[config.mk]
export PLATFORM = ihp-sg13g2
export DESIGN_NAME = qmul_seq
export DESIGN_NICKNAME = d
export VERILOG_FILES = /design/src/rtl/qmul_pkg.sv /design/src/rtl/qmul_h4.sv /design/src/rtl/qmul_seq.sv
export SDC_FILE = /design/constraint.sdc
export NUM_CORES = 2
export LEC_CHECK = 0
export BUFFER_PORTS_ARGS = -buffer_cell sg13g2_buf_2
export CORE_MARGIN = 25
export CORE_UTILIZATION = 47
export CTS_BUF_LIST = sg13g2_buf_4 sg13g2_buf_8
export CTS_CLUSTER_DIAMETER = 100
export CTS_CLUSTER_SIZE = 8
export DETAILED_ROUTE_END_ITERATION = 8
export PLACE_DENSITY = 0.66
export SLEW_MARGIN = 20
export SYNTH_ARGS = -nofsm -noshare
export SYNTH_HDL_FRONTEND = slang
export SYNTH_SLANG_ARGS = --single-unit
[constraint.sdc]
create_clock -name clk -period 5.15 [get_ports clk]
set_input_delay 0 -clock clk [delete_from_list [all_inputs] [get_ports clk]]
set_output_delay 0 -clock clk [all_outputs]
set_load 0.005 [all_outputs]
[src/rtl/qmul_pkg.sv]
// Shared types and widths for the sequential quaternion multiplier.
package qmul_pkg;

  localparam int OPW        = 16;  // operand component width (unsigned)
  localparam int HW         = 19;  // Hadamard-transformed operand width (signed)
  localparam int PW         = 38;  // multiplier product width (signed)
  localparam int SW         = 40;  // Hadamard transform of the products (signed)
  localparam int CW         = 37;  // result component width (signed)
  localparam int MUL_CYCLES = 8;
  localparam int KW         = $clog2(MUL_CYCLES);

  typedef enum logic [1:0] {
    IDLE,
    MUL,
    COMB,
    DONE
  } state_e;

  // Zero-extend an unsigned operand component into a signed multiplier input.
  function automatic logic signed [HW-1:0] zext_op(input logic [OPW-1:0] x);
    return signed'({{(HW-OPW){1'b0}}, x});
  endfunction

endpackage

[src/rtl/qmul_h4.sv]
// Four-point Hadamard transform of a signed vector; grows two bits so no sum truncates.
module qmul_h4 #(
  parameter int IW = 17,
  parameter int OW = IW + 2
) (
  input  logic signed [IW-1:0] x0_i,
  input  logic signed [IW-1:0] x1_i,
  input  logic signed [IW-1:0] x2_i,
  input  logic signed [IW-1:0] x3_i,
  output logic signed [OW-1:0] h0_o,
  output logic signed [OW-1:0] h1_o,
  output logic signed [OW-1:0] h2_o,
  output logic signed [OW-1:0] h3_o
);

  logic signed [OW-1:0] x0_e, x1_e, x2_e, x3_e;
  logic signed [OW-1:0] sum02, sum13, dif02, dif13;

  assign x0_e = {{(OW-IW){x0_i[IW-1]}}, x0_i};
  assign x1_e = {{(OW-IW){x1_i[IW-1]}}, x1_i};
  assign x2_e = {{(OW-IW){x2_i[IW-1]}}, x2_i};
  assign x3_e = {{(OW-IW){x3_i[IW-1]}}, x3_i};

  // Butterfly: shared partial sums/differences, then the four outputs.
  assign sum02 = x0_e + x2_e;
  assign sum13 = x1_e + x3_e;
  assign dif02 = x0_e - x2_e;
  assign dif13 = x1_e - x3_e;

  assign h0_o = sum02 + sum13;
  assign h1_o = sum02 - sum13;
  assign h2_o = dif02 + dif13;
  assign h3_o = dif02 - dif13;

endmodule

[src/rtl/qmul_seq.sv]
// Sequential quaternion multiplier: eight products on one shared 19x19 multiplier,
// recombined through Hadamard transforms. Result appears 10 cycles after accept.
module qmul_seq
  import qmul_pkg::*;
(
  input  logic                  clk,
  input  logic                  rst,
  input  logic                  in_valid,
  output logic                  in_ready,
  input  logic [OPW-1:0]        a0,
  input  logic [OPW-1:0]        a1,
  input  logic [OPW-1:0]        a2,
  input  logic [OPW-1:0]        a3,
  input  logic [OPW-1:0]        b0,
  input  logic [OPW-1:0]        b1,
  input  logic [OPW-1:0]        b2,
  input  logic [OPW-1:0]        b3,
  output logic                  out_valid,
  input  logic                  out_ready,
  output logic signed [CW-1:0]  c0,
  output logic signed [CW-1:0]  c1,
  output logic signed [CW-1:0]  c2,
  output logic signed [CW-1:0]  c3,
  output logic                  busy
);

  state_e               state_q;
  logic [KW-1:0]        k_q;
  logic                 in_ready_q;
  logic                 out_valid_q;
  logic                 comb_ph_q;   // COMB takes two cycles: 0 = register s, 1 = register c
  logic                 accept;

  logic [OPW-1:0]       a_q [4];
  logic [OPW-1:0]       b_q [4];
  logic signed [HW-1:0] p_h [4];
  logic signed [HW-1:0] q_h [4];
  logic signed [HW-1:0] p_q [4];
  logic signed [HW-1:0] q_q [4];
  logic signed [PW-1:0] r_q [4];
  logic signed [PW-1:0] o_q [4];
  logic signed [SW-1:0] s_h [4];
  logic signed [SW-1:0] s_q [4];
  logic signed [SW-1:0] t_v [4];
  logic signed [SW-1:0] o2_v [4];
  logic signed [CW-1:0] c_d [4];
  logic signed [CW-1:0] c_q [4];

  logic signed [HW-1:0] mul_a, mul_b;
  logic signed [PW-1:0] prod;

  assign accept = (state_q == IDLE) && in_ready_q && in_valid;

  qmul_h4 #(.IW(OPW+1), .OW(HW)) u_h_a (
    .x0_i({1'b0, a0}), .x1_i({1'b0, a1}), .x2_i({1'b0, a2}), .x3_i({1'b0, a3}),
    .h0_o(p_h[0]),     .h1_o(p_h[1]),     .h2_o(p_h[2]),     .h3_o(p_h[3])
  );

  qmul_h4 #(.IW(OPW+1), .OW(HW)) u_h_b (
    .x0_i({1'b0, b0}), .x1_i({1'b0, b1}), .x2_i({1'b0, b2}), .x3_i({1'b0, b3}),
    .h0_o(q_h[0]),     .h1_o(q_h[1]),     .h2_o(q_h[2]),     .h3_o(q_h[3])
  );

  qmul_h4 #(.IW(PW), .OW(SW)) u_h_r (
    .x0_i(r_q[0]), .x1_i(r_q[1]), .x2_i(r_q[2]), .x3_i(r_q[3]),
    .h0_o(s_h[0]), .h1_o(s_h[1]), .h2_o(s_h[2]), .h3_o(s_h[3])
  );

  // Multiplier operand select: k=0..3 transformed pairs, k=4..7 cross terms.
  always_comb begin
    // NOTE: defaults first so every path assigns mul_a/mul_b and no latch is inferred.
    mul_a = '0;
    mul_b = '0;
    if (!k_q[2]) begin
      mul_a = p_q[k_q[1:0]];
      mul_b = q_q[k_q[1:0]];
    end else begin
      case (k_q[1:0])
        2'd0:    begin mul_a = zext_op(a_q[0]); mul_b = zext_op(b_q[0]); end
        2'd1:    begin mul_a = zext_op(b_q[2]); mul_b = zext_op(a_q[3]); end
        2'd2:    begin mul_a = zext_op(b_q[3]); mul_b = zext_op(a_q[1]); end
        default: begin mul_a = zext_op(b_q[1]); mul_b = zext_op(a_q[2]); end
      endcase
    end
  end

  assign prod = PW'(mul_a) * PW'(mul_b);

  // Recombination: t = s/4 (exact, s is a multiple of 4), o terms doubled.
  always_comb begin
    for (int i = 0; i < 4; i++) begin
      t_v[i]  = s_q[i] >>> 2;
      o2_v[i] = {o_q[i][PW-1], o_q[i], 1'b0};
    end
    c_d[0] = CW'(o2_v[0] - t_v[0]);
    c_d[1] = CW'(t_v[1] - o2_v[1]);
    c_d[2] = CW'(t_v[2] - o2_v[2]);
    c_d[3] = CW'(t_v[3] - o2_v[3]);
  end

  // Datapath capture: operands on accept, one product per MUL cycle, s in first COMB cycle.
  // NOTE: datapath registers carry no reset; each is written before the FSM lets it be read.
  always_ff @(posedge clk) begin
    if (accept) begin
      a_q <= '{a0, a1, a2, a3};
      b_q <= '{b0, b1, b2, b3};
      p_q <= p_h;
      q_q <= q_h;
    end
    if (state_q == MUL) begin
      if (!k_q[2]) r_q[k_q[1:0]] <= prod;
      else         o_q[k_q[1:0]] <= prod;
    end
    if (state_q == COMB && !comb_ph_q) begin
      s_q <= s_h;
    end
  end

  // Control FSM with registered handshake outputs and result registers.
  // NOTE: non-blocking assignments throughout so every branch sees pre-edge state.
  always_ff @(posedge clk or posedge rst) begin
    if (rst) begin
      state_q     <= IDLE;
      k_q         <= '0;
      in_ready_q  <= 1'b0;
      out_valid_q <= 1'b0;
      comb_ph_q   <= 1'b0;
      for (int i = 0; i < 4; i++) c_q[i] <= '0;
    end else begin
      unique case (state_q)
        IDLE: begin
          if (accept) begin
            state_q    <= MUL;
            k_q        <= '0;
            in_ready_q <= 1'b0;
          end else begin
            in_ready_q <= 1'b1;
          end
        end
        MUL: begin
          k_q <= k_q + 1'b1;
          if (k_q == KW'(MUL_CYCLES - 1)) begin
            state_q   <= COMB;
            comb_ph_q <= 1'b0;
          end
        end
        COMB: begin
          if (!comb_ph_q) begin
            comb_ph_q <= 1'b1;
          end else begin
            comb_ph_q   <= 1'b0;
            c_q         <= c_d;
            out_valid_q <= 1'b1;
            state_q     <= DONE;
          end
        end
        DONE: begin
          if (out_ready) begin
            out_valid_q <= 1'b0;
            in_ready_q  <= 1'b1;
            state_q     <= IDLE;
          end
        end
        default: state_q <= IDLE;
      endcase
    end
  end

  assign in_ready  = in_ready_q;
  assign out_valid = out_valid_q;
  assign busy      = (state_q != IDLE);
  assign c0        = c_q[0];
  assign c1        = c_q[1];
  assign c2        = c_q[2];
  assign c3        = c_q[3];

endmodule

Yosys cells after proc, flatten, opt, wreduce, memory -nomap -nowiden
Memories as Yosys holds them, arrays and structs flattened. Cells that the tools add are included.

Reductions and logical operators: 17. Shift-type cells: 0. Bitwise logic cells: 1. Equality and inequality tests: 10. Div/mod/pow operators: 0. Add/sub/neg operators: 29. Mux-type cells: 32. Multiply operators: 1. Magnitude comparators: 1.

Operators by type and width (number): 37-bit subtractor (4); 19-bit 2-to-1 mux (6); 16-bit case mux with 3 select lines (2); 38-bit by 38-bit adder with 39-bit output (2); 39-bit adder (2); 38-bit by 38-bit subtractor with 39-bit output (2); 39-bit subtractor (2); 19-bit adder (4); 19-bit binary-select mux with 2-bit select (2); 19-bit subtractor (4); 16-bit by 16-bit adder with 17-bit output (4); 16-bit by 16-bit subtractor with 17-bit output (4); 19-bit by 19-bit multiplier with 38-bit output (1); 1-bit 2-to-1 mux (12); 2-bit nonzero test (5); 2-bit 2-to-1 mux (4); 2-bit case mux with 4 select lines (1); 2-bit AND reduction (4); 2-bit == test (second input constant) (3); 2-bit inequality test (second input constant) (3); 1-bit case mux with 2 select lines (3); 3-bit case mux with 2 select lines (1); 2-bit by 1-bit == test with 1-bit output (second input constant) (2); 2-bit zero test (2); other kinds (10) (12).

Word-level logic and storage cells: 122. RAM bits: 304. Bits in registers: 592. Memories kept: 2. Input port bits: 132. Bits in read-only memories: 0. Latch bits: 0.

Memory list: o_q (words 4, bits a word 38, read ports 4, clocked after memory_dff 0, write ports 1, line qmul_seq.sv:41) `logic signed [PW-1:0] o_q [4];`; r_q (words 4, bits a word 38, read ports 4, clocked after memory_dff 0, write ports 1, line qmul_seq.sv:40) `logic signed [PW-1:0] r_q [4];`.

Depth between registers and ports, before layout
Depth in word-level cells: 6. Gate-level depth with buffers: 51. Depth with buffers taken out: 35.

Cells and area by module
Synthesis repeated with hierarchy kept, for this count alone.

Cells, all modules: 12473. Area total of the unflattened synthesis: 164553.7 um2.

By module, submodules not included: qmul_seq (times used 1, cells each 7308, area each 113322.4 um2, sequential area each 43110.1 um2); qmul_h4 (u_h_r) (times used 1, cells each 2695, area each 26441.7 um2, sequential area each 0.0 um2); qmul_h4 (u_h_a ...) (times used 2, cells each 1235, area each 12394.8 um2, sequential area each 0.0 um2).

Worst setup path after synthesis
No wires, ideal clock.

Path type: register to register. Start point: reg k_q[1]. End point: mem r_q[0][36]. Arrival: 5.129 ns. Stages on the path, launching flop included: 48. Path slack: -0.106 ns. Data required time: 5.024 ns. Library setup time: 0.126 ns. Cells stage by stage: dfrbpq_1 buf_16 buf_16 mux4_1 buf_8 mux2_2 buf_8 and2_1 xnor2_1 xnor2_1 a21o_1 buf_2 a21o_1 a21o_2 buf_8 nand4_1 a21oi_2 or2_1 [... 12 more ...] a21oi_2 or4_1 o21ai_1 buf_8 a21oi_2 o21ai_1 a21oi_2 o21ai_1 a221oi_1 o21ai_1 buf_2 nand3_1 a21oi_2 o21ai_1 nor2b_1 o21ai_1 xnor2_1 o21ai_1.

Cells in the longest elaborated chain, start to end: 6. Elaborated cells on any way between the ends: 15. Those cells by class: mul: 1; eq/ne: 2; mux: 10; bitwise: 1; reduce/logical: 1.

Ends and longest elaborated chain: start: declaration (line qmul_seq.sv:28) `logic [KW-1:0] k_q;`; start signal: assignment (line qmul_seq.sv:141) `k_q <= k_q + 1'b1;`; 2-bit inverter with 3-bit output (implied by the code) (line qmul_seq.sv:75, qmul_seq.sv:76); 19-bit binary-select mux with 2-bit select, on equally long branches (line qmul_seq.sv:75, qmul_seq.sv:76); 19-bit 2-to-1 mux, on equally long branches (2 in series) (line qmul_seq.sv:75, qmul_seq.sv:76); 19-bit 2-to-1 mux (line qmul_seq.sv:74) `if (!k_q[2]) begin`; 19-bit by 19-bit multiplier with 38-bit output (line qmul_seq.sv:87) `assign prod = PW'(mul_a) * PW'(mul_b);`; end: declaration (line qmul_seq.sv:40).

Parallel ways exist; a longest one is shown, timed or not. The select of a mux whose other input is x is not followed.

Final worst setup path
Start point: reg k_q[1]. End point: mem r_q[3][37].

Same word-level chain as after synthesis.

==> out/summary.json <==
{
  "finish": {
    "area_growth_syn_to_fin_pct": 13.8,
    "inserted_diodes": 0,
    "utilization_pct": 53.8,
    "final_cell_count_no_fill": 13200,
    "final_layout_size_suffix_gt1_share_pct": 7.68,
    "final_design_area_no_fill_mm2": 0.167,
    "design.final.nets": 13300
  },
  "floorplan": {
    "die_height_um": 608,
    "core_mm2": 0.310,
    "die_area_mm2": 0.370,
    "initial_utilization_pct": 47.2,
    "ioPinCount": 283,
    "placement_rows": 147,
    "die-width_um": 608,
    "well_tap_count": 0
  },
  "sta": {
    "rsz_0062_raised_after_global_routing": "true",
    "layout_worst_path_cycle_share_pct": 108,
    "skew_ns": 0.0345,
    "post-route-worst-setup-slack_ns": -0.434,
    "worstMarginPinSlew_ns": 0.889,
    "drv_fanout": 1,
    "final.min_clock_period_ns": 5.58,
    "fmax_mhz": 179,
    "timing_hold_violations_final": 0,
    "setup-violations-final": 63,
    "slew_violations": 0,
    "slew_headroom_pct": 64.6,
    "timing.setup.tns_ns": -14.23
  },
  "route": {
    "drt_iter0_markers": 4245,
    "route.vias.total": 76300,
    "detailedRoute.firstPassIterationCount": 5,
    "vias_per_cell": 5.79,
    "wl_per_cell_um": 24.3,
    "totalWireLength_um": 320000,
    "ant_nets": 0,
    "route.detailed.drc": 0
  },
  "yosys": {
    "synth-simple-area-share_pct": 22.0,
    "synth_cells": 11100,
    "synth.lib_cells_used.distinct": 44,
    "yosys-mux-area-fraction_pct": 5.03,
    "seq_area_frac_synth_pct": 29.0,
    "yosys.area_share.xor_xnor_pct": 17.2,
    "yosys_register_bits": 866,
    "synth_warnings": 1,
    "post_synth.cell_area_avg_um2": 13.2,
    "combinational_family_with_the_most_area_after_synthesis": "simple AND/OR/NAND/NOR gates",
    "synth_compound_gate_area_share_pct": 16.4,
    "syn_area_mm2": 0.146
  },
  "hold_path": {
    "hold_path.class": "primary input to flip-flop"
  },
  "clock_network": {
    "clock_tree.buffer_depth": 4,
    "number_of_buffers_created_by_cts": 164,
    "clkSinkCount": 866,
    "worst_skew_pair.late_latency_ns": 0.51,
    "htree_levels": 5,
    "clock_input_transition_at_the_sequential_cells_of_the_worst_setup_and_hold_paths_ns": 0.03,
    "clock_root_buffer_master": "sg13g2_buf_8",
    "cts_tree": "built"
  },
  "grt": {
    "antenna_found_initial": 1,
    "global_route_metal4_usage_pct": 0.863,
    "wire_length_of_the_first_global_routing_pass_um": 487000,
    "first_global_vias": 73400,
    "metal2_usage_pct": 25.9,
    "grt_busiest_layer": "Metal2",
    "grt_util_metal3_pct": 17.1,
    "final_global_route_overflow_total": 0,
    "globalRouteTotalUtil_pct": 10.8,
    "pin_count_of_the_biggest_net_entering_global_routing": 17
  },
  "setup_path": {
    "worstSetupPathType": "flip-flop to flip-flop",
    "crit_path_max_incr_delay_ns": 0.27,
    "timing.critical_path.slowest_stage_cell": "sg13g2_or4_1",
    "path_max_fanout": 7,
    "worstPathArrival_ns": 5.95,
    "critical_path.most_common_cell": "sg13g2_o21ai_1",
    "worst_path_required_time_ns": 5.51,
    "worstSetupEndpointType": "flip-flop",
    "cp-start-kind": "flip-flop"
  },
  "run": {
    "max_cap_violations": 0
  },
  "place": {
    "dp_hpwl_um": 266000,
    "place.gp.congestion": 0.519,
    "place_inst": 12600,
    "detailed_place.area_mm2": 0.156,
    "placement.io_buffers": 282
  },
  "status": {
    "violations": "max-fanout violations, negative setup slack",
    "run_status": "complete, but fails checks"
  }
}
==> worst max-delay path, delay by kind of cell (launching register included) <==
| family | cells | cell delay [ns] |
|---|---|---|
| flip-flops | 1 | 0.22 |
| AO/OA/AOI/OAI | 21 | 2.22 |
| AND/OR/NAND/NOR | 10 | 1.16 |
| XOR/XNOR | 2 | 0.30 |
| multiplexers | 2 | 0.42 |
| buffers and inverters | 12 | 1.11 |
==> per-stage QoR <==
step	hold slack (ns)	setup WS, ns
after floorplan	0.121	-0.000136
after global placement	0.211	-0.359
after detailed placement	0.223	-0.516
after CTS	0.000872	-0.413
after global routing	0.00230	-0.911
final	0.113	-0.434
==> worst paths after layout <==
check	cells past startpoint	slack, ns	startpoint	endpoint
min in group asynchronous	3	0.34	rst	c1[35]
max in group asynchronous	6	3.92	rst	c3[36]
hold / removal	3	0.11	a3[11]	a_q[11]
setup reg to reg	47	-0.43	k_q[1]	r_q[3][37]
hold reg to reg	2	0.28	c1[36]	c1[36]
setup / recovery	47	-0.43	k_q[1]	r_q[3][37]
==> state kept, by name, summed over array words and instances (netlist names), 2 cells and up <==
| register | count |
|---|---|
| a_q | 64 |
| b_q | 64 |
| c0 | 37 |
| c1 | 37 |
| c2 | 37 |
| c3 | 37 |
| k_q | 3 |
| o_q | 144 |
| p_q | 69 |
| q_q | 69 |
| r_q | 152 |
| s_q | 148 |
| state_q | 2 |
==> cell usage in the layout (no fill, tap or decap), types with 119 or more instances in the layout <==
| cell type | synthesis | final |
|---|---|---|
| sg13g2_a21o_1 | 271 | 268 |
| sg13g2_a21oi_1 | 589 | 518 |
| sg13g2_and2_1 | 181 | 179 |
| sg13g2_buf_1 | 1123 | 1926 |
| sg13g2_buf_2 | 174 | 459 |
| sg13g2_buf_8 | 59 | 254 |
| sg13g2_dfrbpq_1 | 866 | 856 |
| sg13g2_dlygate4sd3_1 | 0 | 170 |
| sg13g2_inv_1 | 353 | 355 |
| sg13g2_mux2_1 | 185 | 178 |
| sg13g2_nand2_1 | 1713 | 1694 |
| sg13g2_nand2b_1 | 338 | 329 |
| sg13g2_nand3_1 | 248 | 248 |
| sg13g2_nor2_1 | 718 | 698 |
| sg13g2_nor2b_1 | 273 | 268 |
| sg13g2_o21ai_1 | 1356 | 1356 |
| sg13g2_or2_1 | 119 | 119 |
| sg13g2_tiehi | 1 | 710 |
| sg13g2_xnor2_1 | 1189 | 1189 |
| sg13g2_xor2_1 | 540 | 540 |
==> cell usage after synthesis <==
| cell | count | share of area (%) |
|---|---|---|
| sg13g2_a21o_1 | 271 | 2.4 |
| sg13g2_a21o_2 | 2 | 0.020 |
| sg13g2_a21oi_1 | 589 | 3.7 |
| sg13g2_a21oi_2 | 32 | 0.32 |
| sg13g2_a221oi_1 | 88 | 0.87 |
| sg13g2_a22oi_1 | 99 | 0.73 |
| sg13g2_and2_1 | 181 | 1.1 |
| sg13g2_and3_1 | 39 | 0.34 |
| sg13g2_and3_2 | 1 | 0.0087 |
| sg13g2_and4_1 | 14 | 0.14 |
| sg13g2_buf_1 | 1123 | 5.6 |
| sg13g2_buf_16 | 12 | 0.37 |
| sg13g2_buf_2 | 174 | 1.1 |
| sg13g2_buf_4 | 114 | 1.1 |
| sg13g2_buf_8 | 59 | 0.95 |
| sg13g2_dfrbpq_1 | 866 | 29 |
| sg13g2_inv_1 | 353 | 1.3 |
| sg13g2_inv_2 | 5 | 0.025 |
| sg13g2_inv_4 | 1 | 0.0074 |
| sg13g2_mux2_1 | 185 | 2.3 |
| sg13g2_mux2_2 | 2 | 0.027 |
| sg13g2_mux4_1 | 104 | 2.7 |
| sg13g2_nand2_1 | 1713 | 8.5 |
| sg13g2_nand2_2 | 23 | 0.17 |
| sg13g2_nand2b_1 | 338 | 2.1 |
| sg13g2_nand2b_2 | 1 | 0.0099 |
| sg13g2_nand3_1 | 248 | 1.5 |
| sg13g2_nand3b_1 | 23 | 0.20 |
| sg13g2_nand4_1 | 58 | 0.43 |
| sg13g2_nor2_1 | 718 | 3.6 |
| sg13g2_nor2_2 | 3 | 0.022 |
| sg13g2_nor2b_1 | 273 | 1.7 |
| sg13g2_nor2b_2 | 2 | 0.017 |
| sg13g2_nor3_1 | 98 | 0.61 |
| sg13g2_nor3_2 | 8 | 0.089 |
| sg13g2_nor4_1 | 23 | 0.17 |
| sg13g2_nor4_2 | 5 | 0.074 |
| sg13g2_o21ai_1 | 1356 | 8.4 |
| sg13g2_or2_1 | 119 | 0.74 |
| sg13g2_or3_1 | 36 | 0.31 |
| sg13g2_or4_1 | 15 | 0.15 |
| sg13g2_tiehi | 1 | 0.0050 |
| sg13g2_xnor2_1 | 1189 | 12 |
| sg13g2_xor2_1 | 540 | 5.4 |
==> final cells by class <==
class,instances,area [um2]
clock buffers,181,4270
clock inverters,12,118
fillers,18000,143000
inverters,359,1970
multi-input cells,8396,89400
flip-flops and latches,866,42400
tie cells,710,5150
repair buffers,2661,23200
==> metal layers <==
layer	vias up	routed length, um
Metal5	-	136
Metal4	15	18100
Metal3	2220	138000
Metal2	34000	164000
Metal1	40100	-
==> logic make-up (layout without fill, tap and decap cells) <==
logic type	after synthesis	after routing
AO/OA/AOI/OAI	2437	2437
AND/OR/NAND/NOR	3939	3939
other	1	710
flip-flops	866	866
XOR/XNOR	1729	1729
multiplexers	291	291
buffers and inverters	1841	3213
==> repair_timing <==
item	4_1_cts	5_1_grt
resized for setup	68	190
setup endpoints to repair	73	159
endpoints found under the hold margin	171	0
hold buffers	170	0
setup buffers	120	170
gates cloned	0	0
pin swaps	170	298
Power is not shown: default switching activity piles up to over one toggle a cycle in this logic, so the estimate is an artifact.
